## config.mk

```make
export PLATFORM = asap7
export DESIGN_NAME = mips32_result_dump
export DESIGN_NICKNAME = d
export VERILOG_FILES = /design/src/rtl/mips32_pkg.sv /design/src/rtl/mips32_result_dump.sv
export SDC_FILE = /design/constraint.sdc
export NUM_CORES = 1
export LEC_CHECK = 0
export BUFFER_PORTS_ARGS = -buffer_cell BUFx4_ASAP7_75t_R
export CAP_MARGIN = 40
export CORE_MARGIN = 3
export CORE_UTILIZATION = 40
export CORNER = BC
export CTS_BUF_LIST = BUFx4_ASAP7_75t_R BUFx8_ASAP7_75t_R BUFx16f_ASAP7_75t_R
export DETAILED_ROUTE_END_ITERATION = 16
export GPL_TIMING_DRIVEN = 1
export PLACE_DENSITY = 0.64
export SLEW_MARGIN = 20
export SYNTH_ARGS = -nofsm -noshare
export SYNTH_HDL_FRONTEND = slang
export SYNTH_SLANG_ARGS = --single-unit
```

## constraint.sdc

```tcl
# times in ps, capacitances in fF
create_clock -name clk1 -period 210 [get_ports clk1]
set_clock_uncertainty 10 [all_clocks]
set_input_delay 0 -clock clk1 [delete_from_list [all_inputs] [get_ports clk1]]
set_output_delay 0 -clock clk1 [all_outputs]
set_load 1 [all_outputs]
```

## src/rtl/mips32_pkg.sv

```systemverilog
// mips32_pkg: types and constants shared by the MIPS32 pipeline and its result-dump engine
package mips32_pkg;
  localparam int DATA_W_DFLT = 32;
  localparam int ADDR_W_DFLT = 5;
  localparam logic [5:0] OP_HLT = 6'b111111;
  typedef enum logic [2:0] {S_IDLE, S_RD, S_WT, S_SEND, S_SUM, S_DONE} dump_state_e;
endpackage

```

## src/rtl/mips32_result_dump.sv

```systemverilog
// mips32_result_dump: on a HALTED rising edge, reads R0..NUM_REGS-1 and streams (idx,value) beats
//   clk1/rst_n            : clock, async active-low reset
//   halted                : core halted level; a rising edge starts one dump
//   rf_rd_en/rf_rd_addr   : register-file read request; rf_rd_data returns one cycle later
//   dump_valid/dump_ready : beat handshake carrying dump_idx, dump_data, dump_sum
//   dump_done             : one-cycle pulse after the final beat is accepted
//   MIPS32_DUMP_CHECKSUM_EN: when defined, appends an XOR checksum beat (dump_sum=1)
module mips32_result_dump
  import mips32_pkg::*;
#(
  parameter int NUM_REGS = 6,
  parameter int DATA_W   = DATA_W_DFLT,
  parameter int ADDR_W   = ADDR_W_DFLT
) (
  input  logic              clk1,
  input  logic              rst_n,
  input  logic              halted,
  output logic              rf_rd_en,
  output logic [ADDR_W-1:0] rf_rd_addr,
  input  logic [DATA_W-1:0] rf_rd_data,
  output logic              dump_valid,
  input  logic              dump_ready,
  output logic [ADDR_W-1:0] dump_idx,
  output logic [DATA_W-1:0] dump_data,
  output logic              dump_sum,
  output logic              dump_done
);
  localparam logic [ADDR_W-1:0] LAST = ADDR_W'(NUM_REGS - 1);
  dump_state_e       r_state;
  logic              r_halted_q, r_armed, r_abort, r_rd_en, r_valid, r_done;
  logic [ADDR_W-1:0] r_idx, r_dump_idx;
  logic [DATA_W-1:0] r_data;
  logic              w_start, w_hs, w_stop, w_last;
`ifdef MIPS32_DUMP_CHECKSUM_EN
  logic              r_sum;
  logic [DATA_W-1:0] r_acc;
  assign dump_sum = r_sum;
`else
  assign dump_sum = 1'b0;
`endif
  // r_armed blocks a dump on the first cycle after reset, so a halted level
  // already high through reset is not mistaken for a fresh rising edge
  assign w_start = halted & ~r_halted_q & r_armed;
  assign w_hs    = r_valid & dump_ready;
  // a halted drop seen while a beat was stalled is remembered in r_abort
  assign w_stop  = r_abort | ~halted;
  assign w_last  = r_idx == LAST;
  assign rf_rd_en   = r_rd_en;
  assign rf_rd_addr = r_idx;
  assign dump_valid = r_valid;
  assign dump_idx   = r_dump_idx;
  assign dump_data  = r_data;
  assign dump_done  = r_done;
  always_ff @(posedge clk1 or negedge rst_n) begin
    if (!rst_n) begin
      r_state    <= S_IDLE;
      r_halted_q <= 1'b0;
      r_armed    <= 1'b0;
      r_abort    <= 1'b0;
      r_rd_en    <= 1'b0;
      r_valid    <= 1'b0;
      r_done     <= 1'b0;
      r_idx      <= '0;
      r_dump_idx <= '0;
      r_data     <= '0;
`ifdef MIPS32_DUMP_CHECKSUM_EN
      r_sum      <= 1'b0;
      r_acc      <= '0;
`endif
    end else begin
      r_halted_q <= halted;
      r_armed    <= 1'b1;
      r_rd_en    <= 1'b0;
      r_done     <= 1'b0;
      case (r_state)
        S_IDLE: if (w_start) begin
          r_idx   <= '0;
          r_abort <= 1'b0;
          r_rd_en <= 1'b1;
          r_state <= S_RD;
`ifdef MIPS32_DUMP_CHECKSUM_EN
          r_acc   <= '0;
`endif
        end
        S_RD: r_state <= halted ? S_WT : S_IDLE;
        S_WT: if (!halted) r_state <= S_IDLE;
        else begin
          r_data     <= rf_rd_data;
          r_dump_idx <= r_idx;
          r_valid    <= 1'b1;
          r_state    <= S_SEND;
`ifdef MIPS32_DUMP_CHECKSUM_EN
          r_acc      <= r_acc ^ rf_rd_data;
`endif
        end
        S_SEND: if (w_hs) begin
          r_valid <= 1'b0;
          if (w_stop) r_state <= S_IDLE;
          else if (w_last) begin
`ifdef MIPS32_DUMP_CHECKSUM_EN
            r_valid    <= 1'b1;
            r_sum      <= 1'b1;
            r_dump_idx <= '0;
            r_data     <= r_acc;
            r_state    <= S_SUM;
`else
            r_done     <= 1'b1;
            r_state    <= S_DONE;
`endif
          end else begin
            r_idx   <= r_idx + 1'b1;
            r_rd_en <= 1'b1;
            r_state <= S_RD;
          end
        end else if (!halted) r_abort <= 1'b1;
`ifdef MIPS32_DUMP_CHECKSUM_EN
        S_SUM: if (w_hs) begin
          r_valid <= 1'b0;
          r_sum   <= 1'b0;
          r_done  <= ~w_stop;
          r_state <= w_stop ? S_IDLE : S_DONE;
        end else if (!halted) r_abort <= 1'b1;
`endif
        default: r_state <= S_IDLE;
      endcase
    end
  end
endmodule
```

==> results.sh, run 1 <==
export IMPL_path_clk_slew_ps=21
export IMPL_dp_hpwl_um=690
export IMPL_slew_headroom_pct=44.2
export IMPL_fmax_mhz=4800
export IMPL_finalHoldViolCount=0
export IMPL_yosysWarnings=1
export IMPL_cts_tree="done"
export IMPL_crit_path_end_kind="flop"
export IMPL_syn_to_final_growth_pct=57.4
export IMPL_internal_power_uw=1160
export IMPL_pwr_share_clk_pct=10.9
export IMPL_status="complete, no violations"
export IMPL_ys_seq_elements=51
export IMPL_timing_hold_ws_ps=0.0169
export IMPL_ir_drop_v=0.00720
export IMPL_chipHeight_um=15.5
export IMPL_r2r_end="dump_data[25]$_DFFE_PN0P_"
export IMPL_cpMaxStageDelayCell="DFFASRHQNx1"
export IMPL_wl_um=993
export IMPL_ff2ff_setup_slack_ps=2
export IMPL_synth_cell_type_count=33
export IMPL_final_setup_viol_count=0
export IMPL_rsz0062_at_grt="no"
export IMPL_layout_commonest_cell="BUFx2"
export IMPL_reg2reg_depth=5
export IMPL_fin_setup_tns_ps=0
export IMPL_slowest_delay_ps=65
export IMPL_crit_fanout=31
export IMPL_overflow=0
export IMPL_synth_top_area_cell="DFFASRHQNx1"
export IMPL_drtAntennaViolNets=0
export IMPL_grt_pass1_vias=2934
export IMPL_cp_cell_sequence="AND4x1 > BUFx3 > AND2x2 > BUFx2 > AO21x1"
export IMPL_grt_usage_pct=4.94
export IMPL_grt_max_degree=52
export IMPL_cp_start_kind="flop"
export IMPL_drt_pass1_iterations=2
export IMPL_cp_top_family="flip-flops"
export IMPL_row_count=34
export IMPL_wl_per_cell_um=1.79
export IMPL_avgSynthCellArea_um2=0.146
export IMPL_p_switching_uw=556
export IMPL_syn_inst=244
export IMPL_slew_violations=0
export IMPL_synth_top_area_share_pct=54.1
export IMPL_initial_utilization_pct=41.4
export IMPL_fill_cells=473
export IMPL_n_antenna_cell=0
export IMPL_placed_area_um2=47.7
export IMPL_nets=522
export IMPL_clock_latency_ps=44
export IMPL_startpoint="r_state[0]$_DFFE_PN0P_"
export IMPL_final_period_utilization_pct=99.1
export IMPL_vias=3090
export IMPL_synthesis_area_um2=35.7
export IMPL_cp_num_cells=5
export IMPL_grt_pass1_wl_um=1530
export IMPL_cp_data_arrival_time_ps=229
export IMPL_cp_num_buf_inv=2
export IMPL_io_buffers=80
export IMPL_reg2reg_from="r_state[0]$_DFFE_PN0P_"
export IMPL_maxCapViolCount=0
export IMPL_p_per_area_mw_per_mm2=30400
export IMPL_fin_area_um2=56.3
export IMPL_fin_crit_ps=208
export IMPL_drc=0
export IMPL_clock_sinks=51
export IMPL_synth_area_leaders="DFFASRHQNx1, AND2x2, AO21x1"
export IMPL_ys_seq_area_share_pct=54.1
export IMPL_layout_common_cells="BUFx2, BUFx4, TIEHIx1"
export IMPL_combPwrFrac_pct=52.4
export IMPL_switching_share_pct=32.4
export IMPL_cts_buffer_depth=2
export IMPL_h_tree_depth=2
export IMPL_core_area_um2=86.3
export IMPL_drive_above_1_share_pct=54.3
export IMPL_io_pins=82
export IMPL_cts_root_buf="BUFx4"
export IMPL_cts_buffers=5
export IMPL_synthArstFlopShare_pct=100
export IMPL_die_area_um2=239
export IMPL_worstMarginPinSlew_ps=179
export IMPL_cts_resized=0
export IMPL_required_ps=231
export IMPL_cellLeakagePower_uw=0.0288
export IMPL_fp_dieW_um=15.5
export IMPL_ys_flop_type="DFFASRHQNx1"
export IMPL_power_frac_seq_pct=36.7
export IMPL_hp_class="in2async"
export IMPL_worstSetupPathType="reg2reg"
export IMPL_viasPerCell=5.58
export IMPL_drt_iter0_drc=60
export IMPL_gp_congestion=0.520
==> worst min-delay path: cells and delay by family <==
kind	cells	cell delay [ps]
buffers and inverters	3	85
==> registers in the layout, summed over array words and instances (netlist names) <==
signal	flops
dump_data	32
dump_done	1
dump_idx	5
dump_valid	1
r_abort	1
r_armed	1
r_halted_q	1
r_state	3
rf_rd_addr	5
rf_rd_en	1
==> repair_timing <==
action | in CTS | in global routing
hold endpoints to repair | 96 | 4
hold buffers | 101 | 4
endpoints found under the setup margin | 0 | 14
setup buffers | 0 | 3
==> how the worst max path moves through the flow <==
stage	to	slack (ps)
2_1_floorplan	rf_rd_addr[4]$_DFFE_PN0P_	30
3_3_place_gp	dump_data[8]$_DFFE_PN0P_	18
3_5_place_dp	dump_data[16]$_DFFE_PN0P_	17
4_1_cts	dump_data[25]$_DFFE_PN0P_	3
5_1_grt	dump_data[25]$_DFFE_PN0P_	0.1
6_report	dump_data[25]$_DFFE_PN0P_	2
==> area by class of cell <==
class	instances	area [um2]	area share [%]
Clock buffer	6	0.612	1.09
Clock inverter	1	0.0729	0.130
Inverter	52	2.33	4.15
Multi-Input combinational cell	125	12.7	22.5
Sequential cell	51	19.3	34.4
Tap cell	68	1.98	3.52
Tie cell	53	2.32	4.12
Timing Repair Buffer	198	17.0	30.1
==> through the flow <==
stage          util, %  std cells  worst slack (ps)  total power [uW]
4_1_cts           64.6        547              3.01              1710
3_5_place_dp      55.3        439              16.6              1480
2_1_floorplan        -        295              30.0              1140
5_1_grt           65.2        554             0.127              1790
3_3_place_gp      55.3        439              18.2              1470
6_report          65.2        554              1.82              1710
==> routing by layer <==
metal	routed length (um)	GRT usage [%]
M3	484	10.1
M4	82	1.65
M2	346	9.67
M6	0	0
M5	79	2.59
M7	0	0
==> Yosys cell counts, drive strengths merged, types with 2 or more instances <==
| library cell | number |
|---|---|
| OA21 | 8 |
| OA31 | 5 |
| OR4 | 3 |
| NAND2 | 10 |
| NOR2 | 3 |
| AND2 | 33 |
| OA211 | 2 |
| DFFASRHQN | 51 |
| OR2 | 2 |
| AO32 | 2 |
| AND3 | 6 |
| OR3 | 3 |
| INV | 52 |
| AND5 | 3 |
| AND4 | 4 |
| BUF | 14 |
| AO21 | 32 |
| OR5 | 2 |
==> cell families after synthesis <==
| kind of cell | after synthesis | share of synthesized area, % |
|---|---|---|
| and+or+nand+nor | 70 | 18.3 |
| buffers and inverters | 66 | 10.2 |
| AOI/OAI and AO/OA | 54 | 16.7 |
| DFF | 51 | 54.1 |
| other | 2 | 0.245 |
| xor gates and xnor gates | 1 | 0.449 |
==> power groups by stage <==
| stage | Combinational (uW) | Clock [uW] | Sequential [uW] |
|---|---|---|---|
| floorplan | 512 | 0 | 625 |
| finish | 898 | 186 | 629 |
| detailed placement | 834 | 0 | 645 |
| CTS | 889 | 190 | 635 |
| global route | 952 | 201 | 638 |
| global placement | 830 | 0 | 643 |
Power figures use the tool's default switching activity.
==> run 2: changes to the inputs <==
CAP_MARGIN = default   (was 40)
clock period = 268 ps   (was 210 ps; I/O delays follow)
==> run 2 against run 1 <==
- worst hold slack gained 2.0 ps
- power shrank 21%
- count of clock-buffer cells in the layout grew 1
- highest routed layer unchanged
==> results.sh, run 2 (synthesized netlist as in run 1, its figures left out) <==
export IMPL_required_ps=288
export IMPL_slowest_delay_ps=66
export IMPL_combPwrFrac_pct=49.1
export IMPL_chipHeight_um=15.5
export IMPL_layout_common_cells="BUFx2, BUFx4, TIEHIx1"
export IMPL_hp_class="in2async"
export IMPL_maxCapViolCount=0
export IMPL_drtAntennaViolNets=0
export IMPL_vias=3004
export IMPL_path_clk_slew_ps=22
export IMPL_grt_max_degree=52
export IMPL_m4_length_um=87
export IMPL_drt_pass1_iterations=2
export IMPL_drc=0
export IMPL_internal_power_uw=914
export IMPL_overflow=0
export IMPL_layout_commonest_cell="BUFx2"
export IMPL_die_area_um2=239
export IMPL_fmax_mhz=4390
export IMPL_dp_hpwl_um=695
export IMPL_finalHoldViolCount=0
export IMPL_io_pins=82
export IMPL_slew_violations=0
export IMPL_io_buffers=80
export IMPL_largest_register_ffs=32
export IMPL_n_antenna_cell=0
export IMPL_final_period_utilization_pct=85.0
export IMPL_p_total_uw=1350
export IMPL_fin_crit_ps=228
export IMPL_drt_iter0_drc=57
export IMPL_cts_root_buf="BUFx4"
export IMPL_wl_m3_um=466
export IMPL_drt_m2_wl_um=330
export IMPL_gp_congestion=0.514
export IMPL_row_count=34
export IMPL_grt_pass1_wl_um=1510
export IMPL_nets=511
export IMPL_slew_headroom_pct=46.7
export IMPL_crit_fanout=39
export IMPL_cp_num_buf_inv=3
export IMPL_fp_dieW_um=15.5
export IMPL_worstMarginPinSlew_ps=171
export IMPL_p_per_area_mw_per_mm2=24200
export IMPL_cts_buffer_depth=2
export IMPL_rsz0062_at_grt="no"
export IMPL_reg2reg_from="r_state[1]$_DFFE_PN0P_"
export IMPL_clock_latency_ps=43
export IMPL_reg2reg_depth=6
export IMPL_grt_pass1_vias=2954
export IMPL_r2r_end="dump_data[28]$_DFFE_PN0P_"
export IMPL_ir_drop_v=0.00615
export IMPL_cp_data_arrival_time_ps=248
export IMPL_timing_hold_ws_ps=1.98
export IMPL_cp_start_kind="flop"
export IMPL_switching_share_pct=32.3
export IMPL_worstSetupPathType="reg2reg"
export IMPL_cts_buffers=5
export IMPL_p_switching_uw=435
export IMPL_cp_top_family="flip-flops"
export IMPL_syn_to_final_growth_pct=55.8
export IMPL_utilization_pct=64.6
export IMPL_cp_cell_sequence="INVx1 > AND4x1 > BUFx6f > AND2x2 > BUFx2 > AO21x1"
export IMPL_clock_sinks=51
export IMPL_pwr_share_clk_pct=13.0
export IMPL_cpMaxStageDelayCell="DFFASRHQNx1"
export IMPL_crit_path_end_kind="flop"
export IMPL_wl_um=971
export IMPL_ff2ff_setup_slack_ps=40
export IMPL_initial_utilization_pct=41.4
export IMPL_status="complete, no violations"
export IMPL_cellLeakagePower_uw=0.0284
export IMPL_h_tree_depth=2
export IMPL_fin_setup_tns_ps=0
export IMPL_cts_tree="done"
export IMPL_grt_usage_pct=4.85
export IMPL_wl_per_cell_um=1.78
export IMPL_core_area_um2=86.3
export IMPL_final_setup_viol_count=0
export IMPL_highest_layer="M5"
export IMPL_viasPerCell=5.52
export IMPL_power_frac_seq_pct=38.0
export IMPL_drive_above_1_share_pct=53.4
[run 2: changes by cell type in the layout (fill, tap and decap cells not counted), sizes merged]
cell	before	now
BUF	204	194
[run 2: layer usage]
layer / vias to the layer above / global-route usage (%)
M7: - / 0
M6: 0 / 0
M5: 0 / 2.96
M4: 55 / 1.65
M3: 177 / 9.55
M2: 1593 / 9.51
M1: 1179 / -
[run 2: through the flow]
stage	instance area [um2]	worst slack [ps]	instances
after global routing	55.7	39.3	544
after global placement	47.1	68.4	431
after CTS	55.5	50.1	542
after floorplan	38.0	88.0	295
final	55.7	40.1	544
after detailed placement	47.1	65.9	431
[run 2: worst max-delay path by stage]
stage / from / to / slack [ps] / cells after the start
final: r_state[1]$_DFFE_PN0P_ / dump_data[28]$_DFFE_PN0P_ / 40 / 6
after global routing: r_state[1]$_DFFE_PN0P_ / dump_data[22]$_DFFE_PN0P_ / 39 / 6
after CTS: r_state[1]$_DFFE_PN0P_ / dump_data[28]$_DFFE_PN0P_ / 50 / 6
after detailed placement: r_state[1]$_DFFE_PN0P_ / dump_data[28]$_DFFE_PN0P_ / 66 / 5
after global placement: r_state[1]$_DFFE_PN0P_ / dump_data[28]$_DFFE_PN0P_ / 68 / 5
after floorplan: r_state[0]$_DFFE_PN0P_ / rf_rd_addr[4]$_DFFE_PN0P_ / 88 / 6
[run 2: what timing repair did]
action | in CTS | in global routing
hold buffers | 103 | 2
setup buffers | 0 | 0
resized for setup | 0 | 0
hold endpoints to repair | 96 | 1
[run 2: worst register-to-register path, stage by stage (launching register included)]
cell and delay (ps):
DFFASRHQNx1 66, INVx1 14, AND4x1 36, BUFx6f 24
AND2x2 41, BUFx2 13, AO21x1 11
[run 2: final cells by class]
| type | instances | area [um2] |
|---|---|---|
| clock buffers | 7 | 0.860 |
| fillers | 472 | 30.6 |
| tie cells | 53 | 2.32 |
| well taps | 68 | 1.98 |
| multi-input cells | 125 | 12.7 |
| inverters | 52 | 2.33 |
| repair buffers | 187 | 16.1 |
| flip-flops and latches | 51 | 19.3 |
| clock inverters | 1 | 0.0875 |
[run 2: power by group through the flow]
stage	Combinational, uW	Clock, uW	Sequential [uW]
after floorplan	401	0	490
after global placement	619	0	519
after detailed placement	621	0	521
after CTS	671	176	512
after global routing	702	183	519
final	662	175	512
==> run 3: changes to the inputs <==
ABC_AREA = 1   (was default)
clock period = 210 ps   (was 268 ps; I/O delays follow)
==> run 3 against run 2 <==
- the run now ends with negative hold slack unresolved
- critical path type unchanged
- sequential power grew 8.6%
- final cell count rose by 2.2%
- critical endpoint is now dump_data[9]$_DFFE_PN0P_
- core utilization rose by 0.068 points
- area after synthesis up 0.41%
- maximum frequency up 11%
==> results.sh, run 3 <==
export IMPL_status="finished, violations left"
export IMPL_violations="negative hold slack"
export IMPL_path_clk_slew_ps=22
export IMPL_largest_register_ffs=32
export IMPL_ys_flop_type="DFFASRHQNx1"
export IMPL_place_ws_ps=13.9
export IMPL_layout_commonest_cell="BUFx2"
export IMPL_r2r_end="dump_data[9]$_DFFE_PN0P_"
export IMPL_drive_above_1_share_pct=43.6
export IMPL_cpMaxStageDelayCell="DFFASRHQNx1"
export IMPL_synth_compound_area_share_pct=12.3
export IMPL_wl_um=1020
export IMPL_io_buffers=80
export IMPL_worstSetupPathType="reg2reg"
export IMPL_synth_area_leaders="DFFASRHQNx1, AND3x1, AO21x1"
export IMPL_cp_num_cells=6
export IMPL_synth_top_area_cell="DFFASRHQNx1"
export IMPL_worstMarginPinSlew_ps=204
export IMPL_ir_drop_v=0.00663
export IMPL_postCtsSetupBuffers=0
export IMPL_chipHeight_um=15.5
export IMPL_grtUsagem4_pct=2.91
export IMPL_busiest_layer="M2"
export IMPL_ys_seq_area_share_pct=53.9
export IMPL_synth_cell_type_count=26
export IMPL_startpoint="r_state[0]$_DFFE_PN0P_"
export IMPL_layout_common_cells="BUFx2, BUFx4, TIEHIx1"
export IMPL_synthAdderAreaFrac_pct=0
export IMPL_ys_seq_elements=51
export IMPL_drt_pass1_iterations=3
export IMPL_finalHoldViolCount=4
export IMPL_required_ps=231
export IMPL_synthesis_area_um2=35.9
export IMPL_fin_setup_tns_ps=0
export IMPL_crit_path_end_kind="flop"
export IMPL_core_area_um2=86.3
export IMPL_rsz0062_at_grt="no"
export IMPL_gp_congestion=0.500
export IMPL_p_per_area_mw_per_mm2=26900
export IMPL_grtUsagem2_pct=11.8
export IMPL_row_count=34
export IMPL_viasPerCell=5.52
export IMPL_yosysMostFrequentCell="DFFASRHQNx1"
export IMPL_grt_use_m3_pct=8.95
export IMPL_yosysWarnings=1
export IMPL_cellLeakagePower_uw=0.0280
export IMPL_n_antenna_cell=0
export IMPL_grt_max_degree=52
export IMPL_timing_hold_ws_ps=-9.76
export IMPL_io_pins=82
export IMPL_drt_iter0_drc=47
export IMPL_synth_xor_area_share_pct=0.447
export IMPL_slew_headroom_pct=36.3
export IMPL_reg2reg_from="r_state[0]$_DFFE_PN0P_"
export IMPL_final_period_utilization_pct=97.5
export IMPL_overflow=0
export IMPL_grt_pass1_wl_um=1610
export IMPL_dp_hpwl_um=708
export IMPL_ys_top_cells_by_count="DFFASRHQNx1, INVx1, AND3x1"
export IMPL_synth_top_area_share_pct=53.9
export IMPL_reg2reg_depth=6
export IMPL_crit_fanout=37
export IMPL_cts_buffer_depth=2
export IMPL_syn_to_final_growth_pct=55.3
export IMPL_fin_ws_ps=5.30
export IMPL_maxCapViolCount=0
export IMPL_fp_dieW_um=15.5
export IMPL_cts_buffers=5
export IMPL_slew_violations=0
export IMPL_final_setup_viol_count=0
export IMPL_ff2ff_setup_slack_ps=5
export IMPL_wl_per_cell_um=1.83
export IMPL_initial_utilization_pct=41.6
export IMPL_drtAntennaViolNets=0
export IMPL_cp_num_buf_inv=3
export IMPL_synth_comb_area_leader="simple AND/OR/NAND/NOR gates"
export IMPL_grt_pass1_vias=2982
export IMPL_cp_start_kind="flop"
export IMPL_clock_sinks=51
export IMPL_clock_latency_ps=44
export IMPL_cp_top_family="buffers and inverters"
export IMPL_slowest_delay_ps=56
export IMPL_cp_data_arrival_time_ps=226
export IMPL_die_area_um2=239
export IMPL_vias=3071
export IMPL_syn_inst=257
export IMPL_nets=523
export IMPL_yosys_area_share_simple_pct=22.9
export IMPL_cp_cell_sequence="INVx1 > NOR2x1 > BUFx4 > AND3x1 > BUFx2 > AO21x1"
export IMPL_fmax_mhz=4890
export IMPL_synthArstFlopShare_pct=100
export IMPL_cts_tree="done"
export IMPL_cts_root_buf="BUFx4"
export IMPL_drc=0
export IMPL_hp_class="in2async"
export IMPL_grt_usage_pct=5.15
export IMPL_h_tree_depth=2
export IMPL_avgSynthCellArea_um2=0.140
export IMPL_fin_crit_ps=205
## run 3: changes by cell type after synthesis, sizes merged, moves of 3 or more
cell	delta
OA31	-5
OR4	-3
AND3	+34
AND2	-27
INV	+3
NOR2	+6
OA21	-6
AO21	+5
NAND2	+13
AND5	-3
NOR3	+3
OR3	-3
## run 3: cell type report
class,count,area [um2]
repair buffers,187,16.0
inverters,55,2.54
tie cells,53,2.32
well taps,68,1.98
fillers,475,30.5
flip-flops and latches,51,19.3
clock buffers,6,0.612
clock inverters,2,0.146
multi-input cells,134,12.8
## run 3: per-layer routing
metal | wire, um | vias up
M5 | 51 | 0
M4 | 119 | 43
M6 | 0 | 0
M1 | - | 1205
M7 | 0 | -
M2 | 413 | 1630
M3 | 432 | 193
## run 3: how the worst max path moves through the flow
stage | slack [ps] | to
final | 5 | dump_data[9]$_DFFE_PN0P_
after global routing | 0.7 | dump_data[27]$_DFFE_PN0P_
after CTS | 10 | dump_data[27]$_DFFE_PN0P_
after detailed placement | 14 | dump_data[31]$_DFFE_PN0P_
after global placement | 15 | dump_data[6]$_DFFE_PN0P_
after floorplan | 36 | dump_data[10]$_DFFE_PN0P_
## run 3: through the flow
stage               hold slack, ps  std cells  total power [uW]  utilization [%]  instance area, um2
detailed placement          -0.458        444              1270             54.9                47.4
global placement            -0.415        444              1260             54.9                47.4
finish                       -9.76        556              1500             64.6                55.7
floorplan                    -26.9        308               987                -                38.1
global route                  1.14        556              1570             64.6                55.7
CTS                          -21.0        554              1520             64.4                55.6
## run 3: worst register-to-register path, stage by stage, from the launching register on
cell and delay [ps]:
DFFASRHQNx1 56, INVx1 12, NOR2x1 10, BUFx4 33, AND3x1 47, BUFx2 13, AO21x1 11
## run 3: logic make-up (layout without fill, tap and decap cells)
| group | count (synthesis) | in the layout |
|---|---|---|
| XOR/XNOR | 1 | 1 |
| AO/OA/AOI/OAI | 47 | 47 |
| AND/OR/NAND/NOR | 86 | 86 |
| other | 2 | 53 |
| buffers and inverters | 70 | 250 |
| flip-flops | 51 | 51 |
## run 3: power breakdown
part | switching, uW | leakage (uW) | internal (uW) | total (uW)
registers | 57.9 | 0.00561 | 498 | 556
logic | 343 | 0.0219 | 412 | 755
clock network | 117 | 0.000554 | 73.9 | 191
total | 518 | 0.0280 | 984 | 1500
## run 3: what timing repair did
| action | in CTS | in global routing |
|---|---|---|
| gates resized for setup | 0 | 2 |
| endpoints found under the hold margin | 91 | 6 |
| setup endpoints to repair | 0 | 9 |
| hold buffers | 102 | 2 |
